`src/rtl/decodificador_display.sv`:
```
// decodificador_display: filters a HEX1/HEX0 active-low segment pair for stability and decodes it back to 0..15 on a valid/ready output.
// Optional macro DECODIFICADOR_ERR_COUNT_EN builds a saturating error counter on err_count; otherwise err_count is tied to 0.
module decodificador_display #(
  parameter int STABLE_CYCLES = 4,
  parameter int CNT_W         = 8
) (
  input  logic       clk,
  input  logic       rst_n,
  input  logic [6:0] hex0_in,
  input  logic [6:0] hex1_in,
  input  logic       out_ready,
  output logic [3:0] number,
  output logic       out_valid,
  output logic       err,
  output logic [7:0] err_count
);
  localparam logic [0:0] S_FILTER = 1'b0;
  localparam logic [0:0] S_HOLD   = 1'b1;
  logic [6:0]       r_hex0_q, r_hex1_q;
  logic [CNT_W-1:0] r_cnt;
  logic [13:0]      r_last;
  logic             r_has_last;
  logic [0:0]       r_state;
  logic [3:0]       r_number;
  logic             r_valid, r_err;
  logic [13:0]      w_pat;
  logic             w_stable, w_fire, w_ok, w_u_ok, w_t_ok;
  logic [3:0]       w_u_val;
  logic [4:0]       w_t_val, w_sum;
  assign w_pat    = {r_hex1_q, r_hex0_q};
  assign w_stable = r_cnt == CNT_W'(STABLE_CYCLES);
  assign w_fire   = r_state == S_FILTER && w_stable && (w_pat != r_last || !r_has_last);
  assign w_t_ok   = r_hex1_q == 7'h7F || r_hex1_q == 7'h40 || r_hex1_q == 7'h79;
  assign w_t_val  = r_hex1_q == 7'h79 ? 5'd10 : 5'd0;
  assign w_sum    = w_t_val + {1'b0, w_u_val};
  assign w_ok     = w_u_ok && w_t_ok && w_sum <= 5'd15;
  // Units digit segment pattern back to its value; anything else is unrecognised
  always_comb begin
    w_u_ok  = 1'b1;
    w_u_val = 4'd0;
    case (r_hex0_q)
      7'h40: w_u_val = 4'd0;
      7'h79: w_u_val = 4'd1;
      7'h24: w_u_val = 4'd2;
      7'h30: w_u_val = 4'd3;
      7'h19: w_u_val = 4'd4;
      7'h12: w_u_val = 4'd5;
      7'h02: w_u_val = 4'd6;
      7'h78: w_u_val = 4'd7;
      7'h00: w_u_val = 4'd8;
      7'h10: w_u_val = 4'd9;
      default: w_u_ok = 1'b0;
    endcase
  end
  // Register the segments every cycle and count how long the sample has been unchanged
  always_ff @(posedge clk) begin
    if (!rst_n) begin
      r_hex0_q <= 7'h7F;
      r_hex1_q <= 7'h7F;
      r_cnt    <= '0;
    end else begin
      r_hex0_q <= hex0_in;
      r_hex1_q <= hex1_in;
      r_cnt    <= {hex1_in, hex0_in} != w_pat ? CNT_W'(1) : w_stable ? r_cnt : r_cnt + 1'b1;
    end
  end
  // Decode each newly stable pattern once, then hold the result until it is accepted
  always_ff @(posedge clk) begin
    if (!rst_n) begin
      r_state    <= S_FILTER;
      r_last     <= '1;
      r_has_last <= 1'b0;
      r_number   <= 4'd0;
      r_valid    <= 1'b0;
      r_err      <= 1'b0;
    end else begin
      r_err <= 1'b0;
      if (w_fire) begin
        r_last     <= w_pat;
        r_has_last <= 1'b1;
        if (w_ok) begin
          r_number <= w_sum[3:0];
          r_valid  <= 1'b1;
          r_state  <= S_HOLD;
        end else begin
          r_err <= 1'b1;
        end
      end else if (r_state == S_HOLD && out_ready) begin
        r_valid <= 1'b0;
        r_state <= S_FILTER;
      end
    end
  end
`ifdef DECODIFICADOR_ERR_COUNT_EN
  logic [7:0] r_err_count;
  // Count undecodable stable patterns, saturating at 255
  always_ff @(posedge clk) begin
    if (!rst_n) r_err_count <= 8'd0;
    else if (w_fire && !w_ok && r_err_count != 8'hFF) r_err_count <= r_err_count + 8'd1;
  end
  assign err_count = r_err_count;
`else
  assign err_count = 8'd0;
`endif
  assign number    = r_number;
  assign out_valid = r_valid;
  assign err       = r_err;
endmodule

```
`config.mk`:
```
export PLATFORM = asap7
export DESIGN_NAME = decodificador_display
export DESIGN_NICKNAME = d
export VERILOG_FILES = /design/src/rtl/decodificador_display.sv
export SDC_FILE = /design/constraint.sdc
export NUM_CORES = 1
export LEC_CHECK = 0
export BUFFER_PORTS_ARGS = -buffer_cell BUFx3_ASAP7_75t_R
export CORE_MARGIN = 1.2
export CORE_UTILIZATION = 50
export CORNER = WC
export CTS_CLUSTER_DIAMETER = 20
export DETAILED_ROUTE_END_ITERATION = 12
export PLACE_DENSITY_LB_ADDON = 0.2
export SYNTH_ARGS = -nofsm -noshare
export SYNTH_HDL_FRONTEND = slang
export SYNTH_SLANG_ARGS = --single-unit
```
`constraint.sdc`:
```
# times in ps, capacitances in fF
create_clock -name clk -period 735 [get_ports clk]
set_input_delay 110.25 -clock clk [delete_from_list [all_inputs] [get_ports clk]]
set_output_delay 110.25 -clock clk [all_outputs]
set_load 1 [all_outputs]
```
Yosys cells after proc, flatten, opt, wreduce, memory -nomap -nowiden
Cells that the tools add are included.
Word-level totals
  flip-flop bits (word level): 43
  output and inout bits: 14
  word-level logic and storage cells: 56
Cells by class
  reductions and logical operators: 16
  order comparisons: 1
  $add $sub $neg: 2
  mux-type cells: 9
  eq/ne operators: 17
  bitwise operators: 2
Operator list (number)
  == test 7 bit, second input constant: 6
  one-hot mux 4 bit (9 select lines): 1
  != test 14 bit: 2
  == test 7 x 5 -> 1 bit, second input constant: 3
  == test 7 x 6 -> 1 bit, second input constant: 2
  OR reduction 10 bit: 1
  adder 8 x 1 -> 8 bit, second input constant: 1
  == test 8 x 3 -> 1 bit, second input constant: 1
  == test 7 x 2 -> 1 bit, second input constant: 1
  zero test 7 bit: 1
  two-way mux 1 bit: 7
  AND reduction 2 bit: 3
  adder 4 x 4 -> 5 bit: 1
  less-or-equal comparator 5 x 4 -> 1 bit, second input constant: 1
  logical AND 1 bit: 5
  two-way mux 4 bit: 1
  != test 2 x 1 -> 1 bit, second input constant: 2
  logical OR 1 bit: 3
  NOT 1 bit: 2
  nonzero test 2 bit: 1
  OR reduction 2 bit: 1
  zero test 1 bit: 1

Longest topological paths before layout
Gate-level depths: netlist (run 1).
  depth after elaboration: 7
  gate-level depth with buffers: 9
  depth with buffers taken out: 7

Worst setup path before layout (run 1)
No wires, ideal clock.
  path type: register to register
  start: register r_cnt[0]
  end: register r_number[1], in the netlist number[1]
  arrival time: 443.4 ps
  path buffers: 1
  clock period less this slack: 471.7 ps
  data required time: 706.7 ps
  slack: 263.3 ps
  cell stages (with the launch flop): 9
  cells stage by stage: DFFHQNx1 AND4x1 AND5x2 NAND2x2 AOI21x1 AND4x1 BUFx6f AND3x1 OA21x2
On the way
  cells in the longest elaborated chain, start to end: 4
RTL lines
  start: declaration: RTL line 20  | logic [CNT_W-1:0] r_cnt;
  start signal: assignment: RTL line 64  | r_cnt <= {hex1_in, hex0_in} != w_pat ? CNT_W'(1) : w_stable ? r_cnt : r_cnt + 1'b1;
  == test 8 x 3 -> 1 bit: RTL line 31  | assign w_stable = r_cnt == CNT_W'(STABLE_CYCLES);
  logical AND 1 bit (2 in a row): RTL line 32  | assign w_fire = r_state == S_FILTER && w_stable && (w_pat != r_last || !r_has_last);
  AND reduction 2 bit (no line)
  end signal: assignment: RTL line 82  | r_number <= w_sum[3:0];
  end: declaration: RTL line 24  | logic [3:0] r_number;
Every way passes these cells.
A chain may end at the register's enable or synchronous reset.

Worst setup path after layout (run 1)
  start: register r_hex0_q[0]
  end: register r_number[1], in the netlist number[1]
On the way
  cells in the longest elaborated chain, start to end: 6
RTL lines
  start: declaration: RTL line 19  | logic [6:0] r_hex0_q, r_hex1_q;
  start signal: assignment: RTL line 62  | r_hex0_q <= hex0_in;
  == test 7 x 5 -> 1 bit, or another cell as far along: RTL line 41  | case (r_hex0_q)
  one-hot mux 4 bit (9 select lines) / OR reduction 10 bit (equally long branches)
  adder 4 x 4 -> 5 bit / two-way mux 1 bit (equally long branches): RTL line 35, 41
  less-or-equal comparator 5 x 4 -> 1 bit / logical AND 1 bit (equally long branches): RTL line 36  | assign w_ok = w_u_ok && w_t_ok && w_sum <= 5'd15;
  logical AND 1 bit: RTL line 36
  AND reduction 2 bit (no line)
Parallel ways exist; a longest one is shown, timed or not.

==> impl_results.md, run 1 <==
* Status: finished clean
* Via density at 6.03
* M4 Wirelength at 42 um
* Layout Utilization at 55.7%
* DRT iter0 DRCs at 40
* Reg2reg path depth at 7
* Hpwl dp at 398 um
* RSZ-0062 raised after global routing: no
* Final #Nets at 297
* Root Buffer: BUFx2
* Register area at 12.5 um2
* Final Hold Vio Count at 0
* Worst-Skew Late Latency at 81 ps
* First-pass GRT wire length at just under 900 um
* Cell Rows at 30
* CP startpoint: r_hex0_q[0]
* Comb pwr share at a little over a tenth
* Worst EP arrival at 621 ps
* WL M2 at 215 um
* Crit-path cells: AND4x1, AND4x1, AO21x1, OR5x1, AND4x1, AND3x1, OA21x2
* # IOs at 31
* Post-Place Cells at 333
* GP Congestion at approximately 0.52
* Clock Skew at 8.97 ps
* CTS max path bufs at 2
* Library cells used by synthesis at 32
* Sequential Power Share at 59.4%
* # diodes at 0
* Average cell area after synthesis at 0.129 um2
* Fin cells at 341
* Drt drc at 0
* Num CTS Buffers at 5
* Crit-path max FO at 12
* Final period util at 76.4%
* Synthesized flop and latch total at 43
* Layout area overhead at 8.41%
* Final hold slack at 55.3 ps
* GRT overflow at 0
* Post-CTS Repair Setup Buffers at 0
* Area of the multi-input gates at 18.6 um2
* Area of the die at 114 um2
* Via count at 2056
* Setup slack, reg-to-reg at 174 ps
* Pint at between 0.00007 and 0.00008 W
* M3 wire len at 241 um
* CP endpoint: number[1]
* Req. time, crit path at 795 ps
* Peak supply drop at 0.639 mV
* Clk slew on worst S/H paths at about 59 ps
* Seq/Total Area, Yosys at 36.7%
* CTS tree: built
* Syn Inst Count at 265
* Switch share at 23.8%
* CTS Hold Buffers Added at 0
* Largest net degree at the start of global routing at 22
* Setup crit end kind: register
* FF-to-FF Start: r_hex0_q[0]
* DR pass1 iterations at 3
* Post_cts resized at 0
* Tmin final at 561 ps
* Worst-Margin Slew at 257 ps
* RR Endpoint: number[1]
* Critical-path top delay cell: DFFHQNx1
* Number of global-route vias before repair at 2004
* Max cap viols at 0
* Setup-failing EPs final at 0
* Highest clock rate at 1780 MHz
* Die width at 10.7 um
* Share of layout cells above drive strength 1 at 32.7%
* CP max stage delay at 156 ps
* Die Ht at 10.7 um
* CTS Sinks at 43
* Max H-tree Level at 2
* CP Class: register to register
* CP startpoint kind: register
* Initial Util at 51.3%
* Synth warnings at 1
* Final WL at a little over 500 um
* Worst path most repeated cell: AND4x1
* PortBufs at 22
* Slew Viols, Final at 0
* NetSw at 0.0000230 W
* Syn Std Cell Area at around 34 um2
* Core Area at 66.5 um2
* Fillers at about 370
* Worst min-delay path class: input port to register
* Antenna Nets Post-Route at 0
* Leak at between 400 and 500 nW
* Post-route setup TNS at 0 ps
* Routed length per instance at around 1.5 um
* Max_slew headroom at 19.7%
* GRT Util Overall at 5.92%
* Part of the power in the clock network at 29.8%
* Pwr dens at between 2000 and 3000 mW/mm2
[synthesized netlist by cell type]
library cell | number | area (um2)
DFFHQNx1 | 43 | 12.5
NAND2x1 | 35 | 3.06
INVx1 | 23 | 1.01
AO21x1 | 20 | 1.75
OR2x2 | 17 | 1.49
AND3x1 | 15 | 1.31
BUFx2 | 13 | 0.948
XOR2x2 | 13 | 2.08
AND4x1 | 11 | 1.12
XNOR2x2 | 9 | 1.44
NOR2x1 | 8 | 0.700
AND2x2 | 7 | 0.612
BUFx3 | 7 | 0.612
OA21x2 | 6 | 0.612
OR3x1 | 5 | 0.437
AOI21x1 | 4 | 0.467
AOI22x1 | 4 | 0.583
AND5x1 | 3 | 0.350
NOR3x1 | 3 | 0.481
OA211x2 | 3 | 0.350
OAI21x1 | 3 | 0.350
BUFx6f | 2 | 0.292
OR5x1 | 2 | 0.233
AND3x2 | 1 | 0.102
AND5x2 | 1 | 0.292
BUFx4f | 1 | 0.117
NAND2x2 | 1 | 0.146
OA222x2 | 1 | 0.175
OA22x2 | 1 | 0.146
OR4x1 | 1 | 0.102
TIELOx1 | 1 | 0.0437
XOR2x1 | 1 | 0.175
[layout make-up]
cell class | count | share of cell area (%)
multi-input cells | 175 | 50.2
tie cells | 8 | 0.946
well taps | 60 | 4.73
inverters | 23 | 2.72
flip-flops and latches | 43 | 33.9
repair buffers | 24 | 5.59
clock buffers | 8 | 1.93
[worst min path at each step]
stage                          start           to  slack [ps]  cells past startpoint
final                          rst_n     r_cnt[1]          55                      2
after global routing      hex1_in[1]  r_hex1_q[1]          49                      2
after CTS                 hex0_in[3]  r_hex0_q[3]          53                      2
after detailed placement  r_has_last   r_has_last          80                      1
after global placement    r_has_last   r_has_last          80                      1
after floorplan           r_has_last   r_has_last          76                      1
[layout by cell type, fill, tap and decap left out]
cell type	count
OR4x1	1
INVx1	23
OA211x2	3
OA21x2	6
TIELOx1	8
OA22x2	1
DFFHQNx1	43
AOI22x1	4
OR3x1	5
NAND2x1	35
OR2x2	17
BUFx2	9
OAI21x1	3
BUFx10	1
AND4x1	11
OR5x1	2
AOI21x1	4
XOR2x2	13
NAND2x2	1
AND5x1	3
XOR2x1	1
AND3x1	15
OA222x2	1
NOR3x1	3
AND2x2	7
BUFx3	22
AO21x1	20
AND5x2	1
NOR2x1	8
AND3x2	1
XNOR2x2	9
[critical path, delay by kind of cell (launching register included)]
kind,cells,cell delay [ps]
simple gates,5,314
compound gates,2,69
flops,1,156
[state kept, by name (all words and copies together) (netlist names)]
register / cells
r_last: 14
out_valid: 1
number: 4
r_hex1_q: 7
r_cnt: 8
r_hex0_q: 7
r_has_last: 1
err: 1
[through the flow]
stage	worst slack (ps)	power, W	instance area [um2]
after floorplan	263	0.0000684	34.4
after global placement	194	0.0000699	36.3
after detailed placement	185	0.0000700	36.3
after CTS	174	0.0000969	37.0
after global routing	153	0.0000991	37.0
final	174	0.0000963	37.0
[metal layers]
layer	global-route usage (%)	part of all wire [%]
M7	0	0
M3	11.9	47
M4	2.62	8.2
M5	1.64	2.7
M2	12.7	42
M6	0	0
[cells by family after synthesis]
family          Yosys count  share of synthesized area [%]
simple gates            110                           30.6
flops                    43                           36.7
xor+xnor                 23                           10.9
other cells               1                          0.128
buf+inv                  46                           8.71
compound gates           42                           13.0
[power groups by stage]
stage                Clock, W  Sequential [W]  Combinational (W)
finish              0.0000287       0.0000572          0.0000104
CTS                 0.0000292       0.0000572          0.0000105
global route        0.0000306       0.0000574          0.0000110
global placement            0       0.0000594          0.0000105
floorplan                   0       0.0000580          0.0000104
detailed placement          0       0.0000595          0.0000105
(Power assumes the default switching activity.)
==> inputs of run 2 (changes only) <==
- ABC_AREA: not set -> 1
- clock period: 735 -> 570 ps (I/O delays scaled with it)
==> impl_results.md, run 2 <==
* Status: finished clean
* Fin cells at 424 (+24%)
* Design Power at 0.000133 W (+38%)
* Max_slew headroom at 36.8% (+17 points)
* Cell Rows at 33 (+10%)
* Hpwl dp at 566 um (+42%)
* CP startpoint kind: register
* Final period util at 86.9% (+11 points)
* Most used flip-flop cell after synthesis: DFFHQNx1
* Peak supply drop at 1.19 mV (+86%)
* Die Ht at 11.7 um (+9.6%)
* # diodes at 0 (unchanged)
* Pwr dens at 2910 mW/mm2 (+12%)
* First-pass GRT wire length at 1150 um (+32%)
* CP max stage delay at 154 ps (-2 ps)
* Tmin final at 495 ps (-66.0 ps)
* Syn Inst Count at 343 (+29%)
* Slew Viols, Final at 0 (unchanged)
* Crit-path cells: INVx3, OAI22x1, NOR2x1, NAND2x1, NOR2x1, AOI21x1, BUFx6f, OAI21x1, AO21x1
* DR pass1 iterations at 3 (unchanged)
* Setup crit end kind: register
* Synth top area share at 29.1% (-7.7 points)
* Library cells used by synthesis at 37 (+16%)
* Initial Util at 52.4% (+1.1 points)
* Final #Nets at 374 (+26%)
* Max H-tree Level at 2 (unchanged)
* Die width at 11.7 um (+9.6%)
* Area of the die at 137 um2 (+20%)
* Final Hold Vio Count at 0 (unchanged)
* Num CTS Buffers at 5 (unchanged)
* # IOs at 31 (unchanged)
* Post-route setup TNS at 0 ps (unchanged)
* Most frequent cells in the layout: NAND2x1 (43), DFFHQNx1 (43), INVx1 (41)
* Core Area at 82.3 um2 (+24%)
* DRT iter0 DRCs at 47 (+18%)
* Most flops, register: r_last
* Average cell area after synthesis at 0.126 um2 (-2.4%)
* GRT Util Overall at 6.45% (+0.53 points)
* Worst EP arrival at 577 ps (-44 ps)
* GRT overflow at 0 (unchanged)
* Worst-Skew Late Latency at 83 ps (+2 ps)
* Largest net degree at the start of global routing at 22 (unchanged)
* Share of layout cells above drive strength 1 at 25.7% (-7.0 points)
* Top post-synthesis cells by count: DFFHQNx1 (43), NAND2x1 (43), INVx1 (41)
* Highest clock rate at 2020 MHz (+13%)
* Worst min-delay path class: input port to register
* Req. time, crit path at 652 ps (-143 ps)
* Syn Std Cell Area at 43.1 um2 (+26%)
* Max cap viols at 0 (unchanged)
* Setup-failing EPs final at 0 (unchanged)
* Clk slew on worst S/H paths at 63 ps (+5 ps)
* Via count at 2602 (+27%)
* Final hold slack at 21.8 ps (-33.5 ps)
* Setup WS pre-CTS at 93.0 ps (-92.3 ps)
* GP Congestion at 0.562 (+8.6%)
* Drt drc at 0 (unchanged)
* Synth area leader: DFFHQNx1
* Routed length per instance at 1.62 um (+7.7%)
* Clock Skew at 9.94 ps (+0.969 ps)
* Worst path most repeated cell: NOR2x1
* RSZ-0062 raised after global routing: no
* Layout area overhead at 5.75%
* Leak at 521 nW (+17%)
* Number of global-route vias before repair at 2491 (+24%)
* Post-Place Cells at 416 (+25%)
* Fillers at 452 (+22%)
* CTS Sinks at 43 (unchanged)
* Post_cts resized at 0 (unchanged)
* Biggest regs: r_last: 14 flops, r_cnt: 8 flops
* CTS max path bufs at 2 (unchanged)
* Final WL at 687 um (+34%)
* Largest cells by area after synthesis: DFFHQNx1 (29%), NAND2x1 (8.7%), NOR2x1 (6.1%)
* Synth warnings at 1 (unchanged)
* CP Class: register to register
* Critical-path top delay cell: DFFHQNx1
* Root Buffer: BUFx2
* PortBufs at 22 (unchanged)
* Async SR Flop Fraction at 0% (unchanged)
* Crit-path max FO at 12 (unchanged)
* Post-CTS Repair Setup Buffers at 0 (unchanged)
* CTS Hold Buffers Added at 0 (unchanged)
* Antenna Nets Post-Route at 0 (unchanged)
* CTS tree: built
* Via density at 6.14 (+1.8%)
* Area of the multi-input gates at 25.3 um2 (+36%)
* Worst-Margin Slew at 202 ps (-54.7 ps)
* Setup WS post-layout at 74.6 ps (-99.0 ps)
* Synthesized flop and latch total at 43 (unchanged)
* Max reg flops at 14 (unchanged)
* Seq/Total Area, Yosys at 29.1% (-7.7 points)
* Register area at 12.5 um2 (unchanged)
[run 2: cell type report]
type,count,share of cell area [%]
inverters,51,5.40
tie cells,8,0.768
multi-input cells,222,55.4
clock inverters,1,0.160
repair buffers,26,5.02
clock buffers,7,1.50
well taps,66,4.22
flip-flops and latches,43,27.5
[run 2: cell families (layout without fill, tap and decap cells)]
group	count (synthesis)	in the layout	share of synthesized area, %
AOI/OAI and AO/OA	74	74	19.9
xor gates and xnor gates	17	17	6.43
buffers and inverters	77	85	12.2
DFF	43	43	29.1
other	1	8	0.101
and+or+nand+nor	131	131	32.3
[run 2: layer usage]
| metal | up-vias | routed length, um | GRT usage [%] |
|---|---|---|---|
| M1 | 1096 | - | - |
| M2 | 1379 | 293 | 15.8 |
| M3 | 110 | 314 | 12.0 |
| M4 | 17 | 61 | 1.94 |
| M5 | 0 | 18 | 1.70 |
| M6 | 0 | 0 | 0 |
| M7 | - | 0 | 0 |
[run 2: report_power, final]
part,total (W),switching (W),internal (W)
Clock,0.0000388,0.0000229,0.0000159
Sequential,0.0000737,0.00000315,0.0000704
Combinational,0.0000201,0.0000107,0.00000895
[run 2: critical path: cells and delay by family (launching register included)]
kind / cells / cell delay, ps
compound gates: 4 / 159
buf+inv: 2 / 109
flops: 1 / 154
simple gates: 3 / 68
[run 2: path summary, 6_finish.rpt]
path                            slack [ps]   startpoint  depth (start not counted)     endpoint
worst max-delay path                    75  r_hex0_q[0]                          9   r_last[13]
worst min-delay path                    22   hex0_in[5]                          3  r_hex0_q[5]
worst max register to register          75  r_hex0_q[0]                          9   r_last[13]
worst min register to register          79   r_last[10]                          1   r_last[10]
[run 2: through the flow]
| step | util [%] | cell area, um2 |
|---|---|---|
| finish | 55.4 | 45.6 |
| CTS | 55.4 | 45.6 |
| floorplan | - | 43.4 |
| detailed placement | 54.5 | 44.8 |
| global route | 55.4 | 45.6 |
| global placement | 54.5 | 44.8 |
==> inputs of run 3 (changes only) <==
- ABC_AREA: 1 -> not set
==> impl_results.md, run 3 (synthesis results as in run 1) <==
* PortBufs at 22 (unchanged)
* RSZ-0062 raised after global routing: no
* Worst EP arrival at 601 ps (+24 ps)
* CTS Sinks at 43 (unchanged)
* CTS Hold Buffers Added at 0 (unchanged)
* GRT overflow at 0 (unchanged)
* Die Ht at 10.7 um (-8.8%)
* Leak at 450 nW (-14%)
* CP startpoint: r_hex0_q[6]
* Worst path most repeated cell: AND4x1
* Peak supply drop at 1.13 mV (-5.0%)
* Final Hold Vio Count at 0 (unchanged)
* Post-route setup TNS at 0 ps (unchanged)
* CP startpoint kind: register
* GRT Util Overall at 6.06% (-0.39 points)
* Final period util at 91.2% (+4.3 points)
* Post-CTS Repair Setup Buffers at 0 (unchanged)
* Via density at 5.96 (-2.8%)
* Setup-failing EPs final at 0 (unchanged)
* Worst path buffer plus inverter count at 1 (-1)
* Worst min-delay path class: input port to register
* Initial Util at 51.3% (-1.1 points)
* Max_slew headroom at 48.7% (+12 points)
* Req. time, crit path at 651 ps (about the same)
* Worst-Skew Late Latency at 80 ps (-3 ps)
* Most frequent cells in the layout: DFFHQNx1 (43), NAND2x1 (35), INVx1 (23), BUFx3 (23), AO21x1 (20)
* Tmin final at 520 ps (+24.7 ps)
* Final #Nets at 303 (-19%)
* # IOs at 31 (unchanged)
* Crit-path cells: AND4x1, AND4x1, AO21x1, OR5x1, AND4x1, BUFx2, NOR2x1, OA21x2
* Post_cts resized at 0 (unchanged)
* Slew Viols, Final at 0 (unchanged)
* Most flops, register: r_last
* Most common cell after layout, fill and taps aside: DFFHQNx1
* First-pass GRT wire length at 873 um (-24%)
* Max reg flops at 14 (unchanged)
* DR pass1 iterations at 3 (unchanged)
* CP max stage delay at 140 ps (-13 ps)
* DRT iter0 DRCs at 89 (+89%)
* CP Class: register to register
* Biggest regs: r_last: 14 flops, r_cnt: 8 flops
* Clock Skew at 7.40 ps (-2.54 ps)
* Launch point of the worst hold path: rst_n
* FF-to-FF Start: r_hex0_q[6]
* Setup crit end kind: register
* Clk slew on worst S/H paths at 56 ps (-8 ps)
* Crit-path max FO at 11 (-1)
* CP top delay family: simple AND/OR/NAND/NOR gates
* Root Buffer: BUFx2
* Worst-Margin Slew at 164 ps (-38.1 ps)
* Routed length per instance at 1.53 um (-5.7%)
* # diodes at 0 (unchanged)
* Max cap viols at 0 (unchanged)
* Layout area overhead at 9.06%
* GP Congestion at 0.517 (-8.0%)
* CTS max path bufs at 2 (unchanged)
* Number of global-route vias before repair at 2011 (-19%)
* Share of layout cells above drive strength 1 at 33.7% (+8.0 points)
* Critical-path top delay cell: DFFHQNx1
* Largest net degree at the start of global routing at 20 (-9.1%)
* Antenna Nets Post-Route at 0 (unchanged)
* Status: finished clean
* Core Area at 66.5 um2 (-19%)
* Max H-tree Level at 2 (unchanged)
* Die width at 10.7 um (-8.8%)
* Num CTS Buffers at 5 (unchanged)
* Setup WS post-layout at 49.9 ps (-24.7 ps)
* Area of the die at 114 um2 (-17%)
* Fillers at 364 (-19%)
* Cell Rows at 30 (-9.1%)
* Pwr dens at 3130 mW/mm2 (+7.7%)
* Hpwl dp at 404 um (-29%)
* Highest clock rate at 1920 MHz (-4.8%)
* CTS tree: built
* Via count at 2057 (-21%)
* Drt drc at 0 (unchanged)
* Setup WS pre-CTS at 56.6 ps (-36.4 ps)
* Final WL at 527 um (-23%)
==> run 3: changes by cell type in the layout (fill, tap and decap cells not counted), sizes merged, moves of 8 or more <==
cell   previous run  this run
NOR2             39         8
INV              52        23
OAI21            17         3
NAND2            49        36
AND3              5        16
AOI22            15         4
OR2               6        17
AND4              3        11
NAND3             8         0
==> run 3: worst paths after layout <==
check	endpoint	slack, ps	cells past startpoint
worst min register to register	r_has_last	80	1
worst min-delay path	r_cnt[1]	30	2
worst max-delay path	number[0]	50	8
worst max register to register	number[0]	50	8
==> run 3: worst register-to-register path, stage delays in order (launching register included) <==
cell and delay [ps]:
DFFHQNx1 140, AND4x1 71, AND4x1 52, AO21x1 37, OR5x1 40, AND4x1 75
BUFx2 52, NOR2x1 17, OA21x2 37
==> run 3: metal layers <==
layer | vias up | routed length (um) | track usage, %
M6 | 0 | 0 | 0
M4 | 13 | 47 | 2.76
M2 | 1063 | 219 | 13.1
M5 | 0 | 13 | 1.82
M1 | 896 | - | -
M3 | 85 | 246 | 11.9
M7 | - | 0 | 0
==> run 3: power by group <==
| group | switching, W | internal, W | leakage [nW] |
|---|---|---|---|
| Clock | 0.0000207 | 0.00000840 | 5.66 |
| Sequential | 0.00000255 | 0.0000704 | 131 |
| Combinational | 0.00000569 | 0.00000851 | 313 |
| Total | 0.0000289 | 0.0000873 | 450 |
==> run 3: stage by stage <==
stage | std cells | area [um2] | power [W] | util [%] | hold slack [ps]
global placement | 339 | 36.8 | 0.0000905 | 55.3 | 79.4
floorplan | 272 | 34.4 | 0.0000881 | - | 76.4
finish | 345 | 37.2 | 0.000117 | 56.0 | 30.5
CTS | 345 | 37.2 | 0.000117 | 56.0 | 29.5
global route | 345 | 37.2 | 0.000120 | 56.0 | 25.9
detailed placement | 339 | 36.8 | 0.0000906 | 55.3 | 80.0
==> run 3: layout make-up <==
cell class	instances	area (um2)	share of cell area, %
Clock buffer	6	0.437	1.18
Tie cell	8	0.350	0.940
Sequential cell	43	12.5	33.7
Tap cell	60	1.75	4.70
Inverter	23	1.01	2.70
Timing Repair Buffer	30	2.57	6.89
Multi-Input combinational cell	175	18.6	49.9
